===== src/rtl/npc_ras_unit.sv =====
// Next-PC unit: owns the architectural PC, computes sequential/branch/jump targets,
// and keeps a circular return-address stack that checks return predictions.
module npc_ras_unit #(
    parameter int unsigned         WIDTH     = 32,
    parameter logic [WIDTH-1:0]    RESET_PC  = 32'h0000_3000,
    parameter int unsigned         OFF_BITS  = 16,
    parameter int unsigned         ABS_BITS  = 26,
    parameter int unsigned         RAS_DEPTH = 4
) (
    input  logic                clk,
    input  logic                rst,
    input  logic                pc_wr,
    input  logic [2:0]          npc_op,
    input  logic                br_taken,
    input  logic [OFF_BITS-1:0] imm_off,
    input  logic [ABS_BITS-1:0] imm_abs,
    input  logic [WIDTH-1:0]    pc_jr,
    output logic [WIDTH-1:0]    pc,
    output logic [WIDTH-1:0]    pc_plus4,
    output logic [WIDTH-1:0]    npc,
    output logic                ras_empty,
    output logic                ras_full,
    output logic                ras_ovf,
    output logic                ras_miss,
    output logic                align_err
);

    localparam int unsigned PTR_W = (RAS_DEPTH > 1) ? $clog2(RAS_DEPTH) : 1;
    localparam int unsigned CNT_W = PTR_W + 1;
    localparam logic [CNT_W-1:0] FULL_CNT = CNT_W'(RAS_DEPTH);

    typedef enum logic [2:0] {
        OP_SEQ = 3'b000,
        OP_BR  = 3'b001,
        OP_J   = 3'b010,
        OP_JR  = 3'b011,
        OP_JAL = 3'b100,
        OP_RET = 3'b101
    } npc_op_e;

    logic [WIDTH-1:0] pc_q, pc_d;
    logic [PTR_W-1:0] ptr_q, ptr_d;
    logic [CNT_W-1:0] cnt_q, cnt_d;
    logic             ovf_q, ovf_d;
    logic             miss_q, miss_d;
    logic             align_q, align_d;

    logic [WIDTH-1:0] ras_mem_q [RAS_DEPTH];

    logic [WIDTH-1:0] off_ext;
    logic [WIDTH-1:0] br_target;
    logic [WIDTH-1:0] j_target;
    logic [WIDTH-1:0] raw_target;
    logic [PTR_W-1:0] ptr_dec;
    logic [WIDTH-1:0] ras_pred;
    logic             is_push;
    logic             is_pop;

    // Target generation; the raw target keeps its low bits so misalignment can be flagged.
    always_comb begin
        pc_plus4   = pc_q + WIDTH'(4);
        off_ext    = {{(WIDTH-OFF_BITS-2){imm_off[OFF_BITS-1]}}, imm_off, 2'b00};
        br_target  = pc_q + off_ext;
        j_target   = {pc_plus4[WIDTH-1:ABS_BITS+2], imm_abs, 2'b00};
        raw_target = pc_plus4;
        is_push    = 1'b0;
        is_pop     = 1'b0;
        unique case (npc_op)
            OP_BR:   raw_target = br_taken ? br_target : pc_plus4;
            OP_J:    raw_target = j_target;
            OP_JAL: begin
                raw_target = j_target;
                is_push    = 1'b1;
            end
            OP_JR:   raw_target = pc_jr;
            OP_RET: begin
                raw_target = pc_jr;
                is_pop     = 1'b1;
            end
            default: raw_target = pc_plus4;
        endcase
        npc = {raw_target[WIDTH-1:2], 2'b00};
    end

    assign ptr_dec  = ptr_q - PTR_W'(1);
    assign ras_pred = ras_mem_q[ptr_dec];

    always_comb begin
        pc_d    = pc_q;
        ptr_d   = ptr_q;
        cnt_d   = cnt_q;
        ovf_d   = ovf_q;
        miss_d  = 1'b0;
        align_d = 1'b0;
        if (pc_wr) begin
            pc_d    = npc;
            align_d = (raw_target[1:0] != 2'b00);
            if (is_push) begin
                ptr_d = ptr_q + PTR_W'(1);
                if (cnt_q == FULL_CNT) begin
                    ovf_d = 1'b1;
                end else begin
                    cnt_d = cnt_q + CNT_W'(1);
                end
            end else if (is_pop) begin
                // An empty stack cannot predict, so the return always counts as a miss.
                if (cnt_q != '0) begin
                    ptr_d  = ptr_dec;
                    cnt_d  = cnt_q - CNT_W'(1);
                    miss_d = (ras_pred != pc_jr);
                end else begin
                    miss_d = 1'b1;
                end
            end
        end
    end

    always_ff @(posedge clk or posedge rst) begin
        if (rst) begin
            pc_q    <= RESET_PC;
            ptr_q   <= '0;
            cnt_q   <= '0;
            ovf_q   <= 1'b0;
            miss_q  <= 1'b0;
            align_q <= 1'b0;
        end else begin
            pc_q    <= pc_d;
            ptr_q   <= ptr_d;
            cnt_q   <= cnt_d;
            ovf_q   <= ovf_d;
            miss_q  <= miss_d;
            align_q <= align_d;
        end
    end

    // Entries carry no reset; validity is tracked by the count alone.
    always_ff @(posedge clk) begin
        if (pc_wr && is_push) begin
            ras_mem_q[ptr_q] <= pc_plus4;
        end
    end

    assign pc        = pc_q;
    assign ras_empty = (cnt_q == '0);
    assign ras_full  = (cnt_q == FULL_CNT);
    assign ras_ovf   = ovf_q;
    assign ras_miss  = miss_q;
    assign align_err = align_q;

endmodule


===== config.mk =====
export PLATFORM = asap7
export DESIGN_NAME = npc_ras_unit
export DESIGN_NICKNAME = d
export VERILOG_FILES = /design/src/rtl/npc_ras_unit.sv
export SDC_FILE = /design/constraint.sdc
export NUM_CORES = 1
export LEC_CHECK = 0
export ABC_AREA = 1
export BUFFER_PORTS_ARGS = -buffer_cell BUFx2_ASAP7_75t_R
export CAP_MARGIN = 10
export CORE_MARGIN = 1.2
export CORE_UTILIZATION = 38
export CORNER = TC
export DETAILED_ROUTE_END_ITERATION = 12
export PLACE_DENSITY = 0.55
export SKIP_LAST_GASP = 1
export SYNTH_ARGS = -nofsm -noshare
export SYNTH_HDL_FRONTEND = slang
export SYNTH_SLANG_ARGS = --single-unit

===== constraint.sdc =====
# times in ps, capacitances in fF
create_clock -name clk -period 540 [get_ports clk]
set_clock_uncertainty 10 [all_clocks]
set_input_delay 81 -clock clk [delete_from_list [all_inputs] [get_ports clk]]
set_output_delay 81 -clock clk [all_outputs]
set_load 1 [all_outputs]

==> results of run 1 <==
-- cell usage after synthesis, types with 3 or more instances --
library cell,instances
BUFx2,82
AO221x1,11
OA211x2,3
XNOR2x2,25
AOI221x1,5
NAND2x1,102
OR2x2,4
OA21x2,35
AO32x1,4
NOR3x1,5
INVx2,12
AO22x1,14
AND2x2,27
NAND3x1,6
AOI21x1,100
OAI21x1,54
OR3x1,6
AND3x1,15
DFFHQNx1,120
BUFx3,8
NOR2x1,262
AOI22x1,33
INVx1,207
NOR2x2,3
AO21x1,172
XOR2x2,90
DFFASRHQNx1,38
OA221x2,19
-- cells by family (layout without fill, tap and decap cells) --
kind of cell / after synthesis / in the layout / share of synthesized area [%]
AO/OA/AOI/OAI: 450 / 450 / 29.1
AND/OR/NAND/NOR: 436 / 436 / 22.7
buffers and inverters: 313 / 509 / 9.61
flip-flops: 158 / 158 / 28.1
XOR/XNOR: 115 / 115 / 10.5
other: 2 / 44 / 0.0497
-- repair_timing --
item / 4_1_cts / 5_1_grt
resized for setup: 2 / 11
setup buffers: 11 / 41
hold buffers: 0 / 0
setup endpoints to repair: 13 / 15
pin swaps: 3 / 16
-- path summary, 6_finish.rpt --
kind                       cells after the start  slack [ps]        end
max                                           13          10    npc[15]
min                                            2          25  align_err
max reg2reg                                   12         129   ras_miss
min reg2reg                                    2          58    ras_ovf
max in group asynchronous                      2         379     pc[12]
min in group asynchronous                      2          32   cnt_q[1]
-- registers in the layout (all words and copies together), names as in the netlist --
name and cells:
align_err 1, cnt_q 3, pc 30, ptr_q 2, ras_mem_q 120, ras_miss 1, ras_ovf 1
-- metal layers --
| layer | track usage [%] | part of all wire [%] | vias to the layer above |
|---|---|---|---|
| M7 | 0 | 0 | - |
| M1 | - | - | 5138 |
| M4 | 2.15 | 6.7 | 177 |
| M6 | 0 | 0 | 0 |
| M2 | 22.4 | 40 | 7318 |
| M5 | 3.13 | 4.6 | 0 |
| M3 | 19.6 | 48 | 588 |
-- power by group through the flow --
stage / registers [uW] / logic (uW) / clock network [uW]
floorplan: 732 / 1010 / 0
global placement: 751 / 1160 / 0
detailed placement: 752 / 1160 / 0
CTS: 741 / 1170 / 450
global route: 745 / 1260 / 461
finish: 735 / 1200 / 445
-- layout make-up --
cell class,instances,area [um^2]
tie cells,44,1.92
clock inverters,7,1.12
inverters,220,9.93
fillers,2473,253
clock buffers,25,6.97
repair buffers,257,20.6
flip-flops and latches,158,49.4
well taps,158,4.61
multi-input cells,1001,110
-- through the flow --
step	power, uW	instance area, um^2
after CTS	2370	200
after global routing	2470	204
after floorplan	1740	178
after global placement	1910	191
after detailed placement	1920	191
final	2380	204
==> results.yml, run 1 <==
status:
  status: "complete, no violations"
sta:
  period_share_pct: 98.1
  fin_ws_ps: 10.1
  finalSetupViolCount: 0
  relSlewSlack_pct: 29.3
  maxSlewViolCount: 0
  finalHoldWorstSlack_ps: 24.6
  worst_pin_slew_ps: 226
  fmax_mhz: 1890
  tns_ps: 0
  report.final.hold_viol_count: 0
  rsz0062_at_grt: "true"
  period_needed_ps: 530
synthesis:
  ys_warn_count: 1
  yosysTopAreaCell: "DFFHQNx1"
  syn_inst: 1474
  synth.avg_cell_area_um2: 0.119
  ys_ff_latch: 158
  synth.top_cell.area_share_pct: 19.9
  synth_area_um2: 176
  synth.area.top_cells: "DFFHQNx1 (20%), NOR2x1 (13%), AO21x1 (8.6%)"
  synth_flop_cell: "DFFHQNx1"
  synth-seq-area-share_pct: 28.1
  async_reset_ff_share_pct: 24.1
  ys_types: 36
floorplanning:
  chipWidth_um: 23.9
  rows: 79
  core_area_um2: 457
  initial_core_util_pct: 38.5
  chipHeight_um: 23.9
  die_area_um2: 572
  boundaryPins: 182
setup_path:
  slowest_delay_ps: 79
  crit_slowest_cell: "DFFASRHQNx1"
  critPathLaunchType: "register"
  path_max_fanout: 4
  crit_buf_inv: 5
  crit_chain: "BUFx3, XNOR2x2, NAND2x1, NOR2x1, NAND2x1, INVx1, NAND2x1, NAND2x1, BUFx3, XOR2x2, AOI221x1, INVx2, BUFx2"
  reg2reg_from: "ptr_q[1]"
  setup.worst_path.class: "reg2out"
  crit_path_end_kind: "primary output"
  cp-startpoint: "pc[12]"
  cp.arrival_ps: 439
  path_delay_family: "buffers and inverters"
  worstPathRequired_ps: 449
  critPathMostFrequentCell: "NAND2x1"
power:
  p_leak_uw: 0.153
  switchingPower_uw: 877
  p_clk_share_pct: 18.7
  p_int_uw: 1500
  irDropWorstVdd_mv: 3.83
  switching_share_pct: 36.8
  power_frac_seq_pct: 30.9
  pwr-share-comb_pct: 50.4
  power_density_nw_per_um2: 11700
grt:
  grt_overflow: 0
  grt_first_pass_wirelength_um: 6760
  grt_max_degree: 62
  grt.total_usage_pct: 9.71
  first_global_vias: 11700
placement:
  portBuffers: 175
  post-place-cells: 1786
  place_ws_ps: 26.4
  gp_congestion: 0.611
  hpwl_um: 3680
cells_and_area:
  final_cell_mix: "NOR2x1 (260), INVx1 (202), BUFx2 (176)"
  finalNonFillerCells: 1870
  fin_nets: 1780
  layout_commonest_cell: "NOR2x1"
  syn_to_final_growth_pct: 16.1
  antenna_cells: 0
  final_util_pct: 44.7
  layout-drive-gt1-share_pct: 30.5
drt:
  wirelength_um: 4640
  drc: 0
  final_antenna_net_count: 0
  vias: 13200
  m3_length_um: 2240
  wl_m4_um: 310
  wl_per_cell_um: 2.48
  vias_per_cell: 7.07
  drtPass1Iterations: 4
  drt-initial-drc-count: 213
  wl_m2_um: 1870
cts:
  cts.sinks: 158
  htreeDepth: 4
  path_clk_slew_ps: 14
  clk_latency_ps: 82
  cts_tree: "built"
  cts_max_path_buffers: 2
  root_buffer: "BUFx8"
  cts_buffers: 17
worst_hold_path:
  min_from: "pc_jr[1]"
  hp-class: "in2reg"
run:
  drv_cap: 0
Note: power is estimated with default switching activity, not from simulation.
==> run 2: changes to the inputs <==
- PLACE_DENSITY: 0.55 -> not set
==> run 2 against run 1 <==
Effect of this change:
- final area up 0.56%
- power up 0.45%
- wire length decreased by 0.19%
- sequential power hardly changed
- register-to-register slack gained 3 ps
- die area is the same
- clock power is 1% higher
- global-route usage about the same
==> results.yml, run 2 (synthesis gave the netlist of run 1 again) <==
cts:
  cts_max_path_buffers: 2
  hold_buffers: 0
  cts.sinks: 158
  root_buffer: "BUFx8"
  cts_tree: "built"
  path_clk_slew_ps: 15
  cts_buffers: 17
  clk_latency_ps: 80
  htreeDepth: 4
floorplanning:
  chipHeight_um: 23.9
  rows: 79
  initial_core_util_pct: 38.5
  chipWidth_um: 23.9
  die_area_um2: 572
  core_area_um2: 457
  boundaryPins: 182
cells_and_area:
  layout_commonest_cell: "NOR2x1"
  antenna_cells: 0
  final_cell_mix: "NOR2x1 (260), INVx1 (202), BUFx2 (175)"
  regMostFlops: "ras_mem_q"
  syn_to_final_growth_pct: 16.8
  fin_nets: 1786
  largest_reg_flops: 120
  finalNonFillerCells: 1876
  layout-drive-gt1-share_pct: 30.8
  design_area_um2: 205
  final_util_pct: 44.9
drt:
  drc: 0
  drt-initial-drc-count: 234
  vias: 13400
  final_antenna_net_count: 0
  wirelength_um: 4630
  vias_per_cell: 7.12
  drtPass1Iterations: 4
  wl_per_cell_um: 2.47
setup_path:
  critPathMostFrequentCell: "AOI21x1"
  critPathLaunchType: "register"
  crit_path_end_kind: "primary output"
  r2r_cells: 12
  path_max_fanout: 6
  r2r_setup_slack_ps: 132
  crit_slowest_cell: "DFFASRHQNx1"
  setup.worst_path.class: "reg2out"
  worstPathRequired_ps: 449
  cp.arrival_ps: 435
  slowest_delay_ps: 69
  crit_chain: "NOR2x2, NAND3x2, NOR3x2, BUFx3, AND3x1, NAND2x1, NOR2x1, XOR2x2, AOI21x1, AOI21x1, INVx1, BUFx2"
grt:
  grt_overflow: 0
  grt_first_pass_wirelength_um: 6830
  grt.total_usage_pct: 9.72
  first_global_vias: 12000
  grt_max_degree: 62
power:
  total_power_uw: 2390
  power_frac_seq_pct: 30.8
  switching_share_pct: 36.9
  p_int_uw: 1510
  switchingPower_uw: 884
  irDropWorstVdd_mv: 3.85
  pwr-share-comb_pct: 50.3
  p_leak_uw: 0.154
  power_density_nw_per_um2: 11600
  p_clk_share_pct: 18.8
placement:
  gp_congestion: 0.601
  post-place-cells: 1783
  portBuffers: 175
  hpwl_um: 3660
  place_area_um2: 191
worst_hold_path:
  hp-class: "in2async"
sta:
  period_needed_ps: 526
  fmax_mhz: 1900
  finalSetupViolCount: 0
  period_share_pct: 97.3
  maxSlewViolCount: 0
  relSlewSlack_pct: 30.5
  worst_pin_slew_ps: 222
  rsz0062_at_grt: "true"
  report.final.hold_viol_count: 0
run:
  drv_cap: 0
status:
  status: "complete, no violations"
==> run 2: cell types whose count changed in the layout (fill, tap and decap cells not counted), sizes merged <==
cell     change
CKINVDC      +2
BUF          +4
==> run 2: worst max-delay path, delay by kind of cell (launching register included) <==
kind | cells | cell delay, ps
AND/OR/NAND/NOR | 6 | 138
XOR/XNOR | 1 | 40
flip-flops | 1 | 69
buffers and inverters | 3 | 64
AO/OA/AOI/OAI | 2 | 40
==> run 2: power by group through the flow <==
stage	registers (uW)	clock network, uW	logic, uW
2_1_floorplan	732	0	1010
3_3_place_gp	752	0	1150
3_5_place_dp	753	0	1160
4_1_cts	743	455	1170
5_1_grt	747	467	1260
6_report	737	451	1200
==> run 2: stage by stage <==
step | hold WS, ps | setup WS (ps) | setup TNS, ps
after floorplan | 59.2 | 96.8 | 0
after global placement | 57.6 | 25.3 | 0
after detailed placement | 61.1 | 22.2 | 0
after CTS | 17.6 | -1.69 | -2.56
after global routing | 16.9 | -6.70 | -14.2
final | 19.7 | 14.4 | 0
==> run 2: final cells by class <==
class / instances / area, um^2
tap: 158 / 4.61
clock inverter: 9 / 1.81
fill: 2448 / 252
multi-input combinational: 1001 / 110
sequential: 158 / 49.4
timing repair buffer: 263 / 21.1
inverter: 220 / 9.96
tie: 44 / 1.92
clock buffer: 23 / 6.82
==> run 2: metal layers <==
metal,vias to the layer above,track usage [%],routed length (um)
M1,5150,-,-
M2,7319,21.9,1780
M3,705,19.7,2250
M4,184,2.40,366
M5,0,3.36,243
M6,0,0,0
M7,-,0,0
==> run 2: path summary, 6_finish.rpt <==
path                           from   endpoint
hold reg to reg             ras_ovf    ras_ovf
min in group clk           pc_jr[1]  align_err
hold / removal                  rst   ras_miss
setup / recovery              pc[2]    npc[18]
max in group asynchronous       rst     pc[26]
setup reg to reg           ptr_q[1]   ras_miss
==> run 2: timing repair <==
item / CTS / global route
setup buffers: 11 / 50
endpoints found under the setup margin: 12 / 16
pin swaps: 5 / 24
gates resized for setup: 2 / 15
==> run 3: changes to the inputs <==
- BUFFER_PORTS_ARGS: -buffer_cell BUFx2_ASAP7_75t_R -> -buffer_cell BUFx4_ASAP7_75t_R
- PLACE_DENSITY: not set -> 0.7
==> run 3 against run 2 <==
Effect of this change:
- flip-flop and latch count unchanged
- die area unchanged
- clock-buffer cell count unchanged
- critical path type unchanged
- highest routed layer unchanged
==> results.yml, run 3 (synthesis gave the netlist of run 1 again) <==
floorplanning:
  rows: 79
  core_area_um2: 457
  boundaryPins: 182
  die_area_um2: 572
  chipHeight_um: 23.9
  initial_core_util_pct: 38.5
  chipWidth_um: 23.9
cells_and_area:
  fillCellCount: 2281
  antenna_cells: 0
  multi_input_area_um2: 110
  layout-drive-gt1-share_pct: 31.5
  syn_to_final_growth_pct: 19.9
  layout_commonest_cell: "NOR2x1"
  final_cell_mix: "NOR2x1 (257), INVx1 (202), AO21x1 (171), BUFx4 (171), DFFHQNx1 (120)"
  seq_area_um2: 49.4
  largest_reg_flops: 120
  regMostFlops: "ras_mem_q"
  final_util_pct: 46.1
  fin_nets: 1794
drt:
  wirelength_um: 4590
  drc: 0
  vias: 13500
  drt-initial-drc-count: 272
  drtPass1Iterations: 4
  final_antenna_net_count: 0
  wl_per_cell_um: 2.43
  vias_per_cell: 7.16
cts:
  htreeDepth: 4
  path_clk_slew_ps: 14
  cts_max_path_buffers: 2
  cts_tree: "built"
  clk_latency_ps: 82
  root_buffer: "BUFx8"
  cts_buffers: 17
  cts.sinks: 158
grt:
  grt_first_pass_wirelength_um: 6790
  first_global_vias: 12200
  grt_max_degree: 41
  grt.total_usage_pct: 9.63
  grt_overflow: 0
run:
  drv_cap: 0
sta:
  maxSlewViolCount: 0
  worst_pin_slew_ps: 163
  period_share_pct: 99.1
  finalHoldWorstSlack_ps: 20.7
  rsz0062_at_grt: "true"
  relSlewSlack_pct: 49.1
  period_needed_ps: 535
  fin_ws_ps: 4.62
  fmax_mhz: 1870
  finalSetupViolCount: 0
  report.final.hold_viol_count: 0
setup_path:
  worstPathRequired_ps: 449
  r2r_setup_slack_ps: 100
  setup.worst_path.class: "reg2out"
  cp.arrival_ps: 444
  reg2reg_from: "ptr_q[0]"
  path_max_fanout: 5
  r2r-end: "ras_miss"
  r2r_cells: 11
  crit_path_end_kind: "primary output"
  cp-startpoint: "pc[3]"
  critPathLaunchType: "register"
worst_hold_path:
  hp-class: "in2async"
power:
  p_leak_uw: 0.165
  power_density_nw_per_um2: 11400
  irDropWorstVdd_mv: 3.99
status:
  status: "complete, no violations"
placement:
  place_ws_ps: 34.4
  portBuffers: 175
  gp_congestion: 0.601
  hpwl_um: 3620
[run 3: changes by cell type in the layout (fill, tap and decap cells not counted), sizes merged]
cell     before  now
BUF         286  294
INV         225  226
CKINVDC       4    2
[run 3: per-layer routing]
layer | up-vias | track usage (%) | part of all wire, % | wire length (um)
M1 | 5166 | - | - | -
M2 | 7385 | 21.1 | 37 | 1680
M3 | 755 | 20.3 | 50 | 2300
M4 | 174 | 2.57 | 9.1 | 419
M5 | 0 | 2.78 | 4.1 | 189
M6 | 0 | 0 | 0 | 0
M7 | - | 0 | 0 | 0
[run 3: critical path: stages (launching register included)]
cell and delay (ps):
DFFASRHQNx1 70, BUFx3 31, INVx4 12, NOR2x2 10, OAI21x1 29, AOI21x1 27
OAI21x1 29, NAND2x1 21, NAND2x1 23, BUFx3 23, XOR2x2 28, AOI221x1 19
INVx2 11, BUFx4 28
[run 3: worst max-delay path by stage]
| stage | to | cells after the start | slack (ps) |
|---|---|---|---|
| after floorplan | npc[26] | 14 | 97 |
| after global placement | npc[29] | 15 | 37 |
| after detailed placement | npc[29] | 15 | 34 |
| after CTS | npc[15] | 13 | 0.3 |
| after global routing | npc[27] | 14 | -12 |
| final | npc[15] | 13 | 5 |
[run 3: per-stage QoR]
stage / instances / cell area [um^2] / power, uW / setup TNS (ps)
2_1_floorplan: 1516 / 178 / 1740 / 0
5_1_grt: 1883 / 211 / 2500 / -59.6
6_report: 1883 / 211 / 2410 / 0
3_3_place_gp: 1784 / 196 / 1930 / 0
3_5_place_dp: 1784 / 196 / 1940 / 0
4_1_cts: 1837 / 206 / 2380 / 0
[run 3: power by group]
group	switching [uW]	internal, uW	total [uW]
clock network	163	270	433
logic	592	649	1240
registers	126	614	739
total	881	1530	2410
[run 3: cell type report]
type                       count  area share, %
clock buffer                  23           3.17
clock inverter                 8          0.567
inverter                     220           4.71
multi-input combinational   1001           52.2
sequential                   158           23.4
tap                          158           2.18
tie                           44          0.912
timing repair buffer         271           12.8
[run 3: timing repair]
action	CTS	global route
hold buffers	0	0
setup buffers	22	46
pin swaps	7	41
resized for setup	3	25
endpoints found under the setup margin	15	19
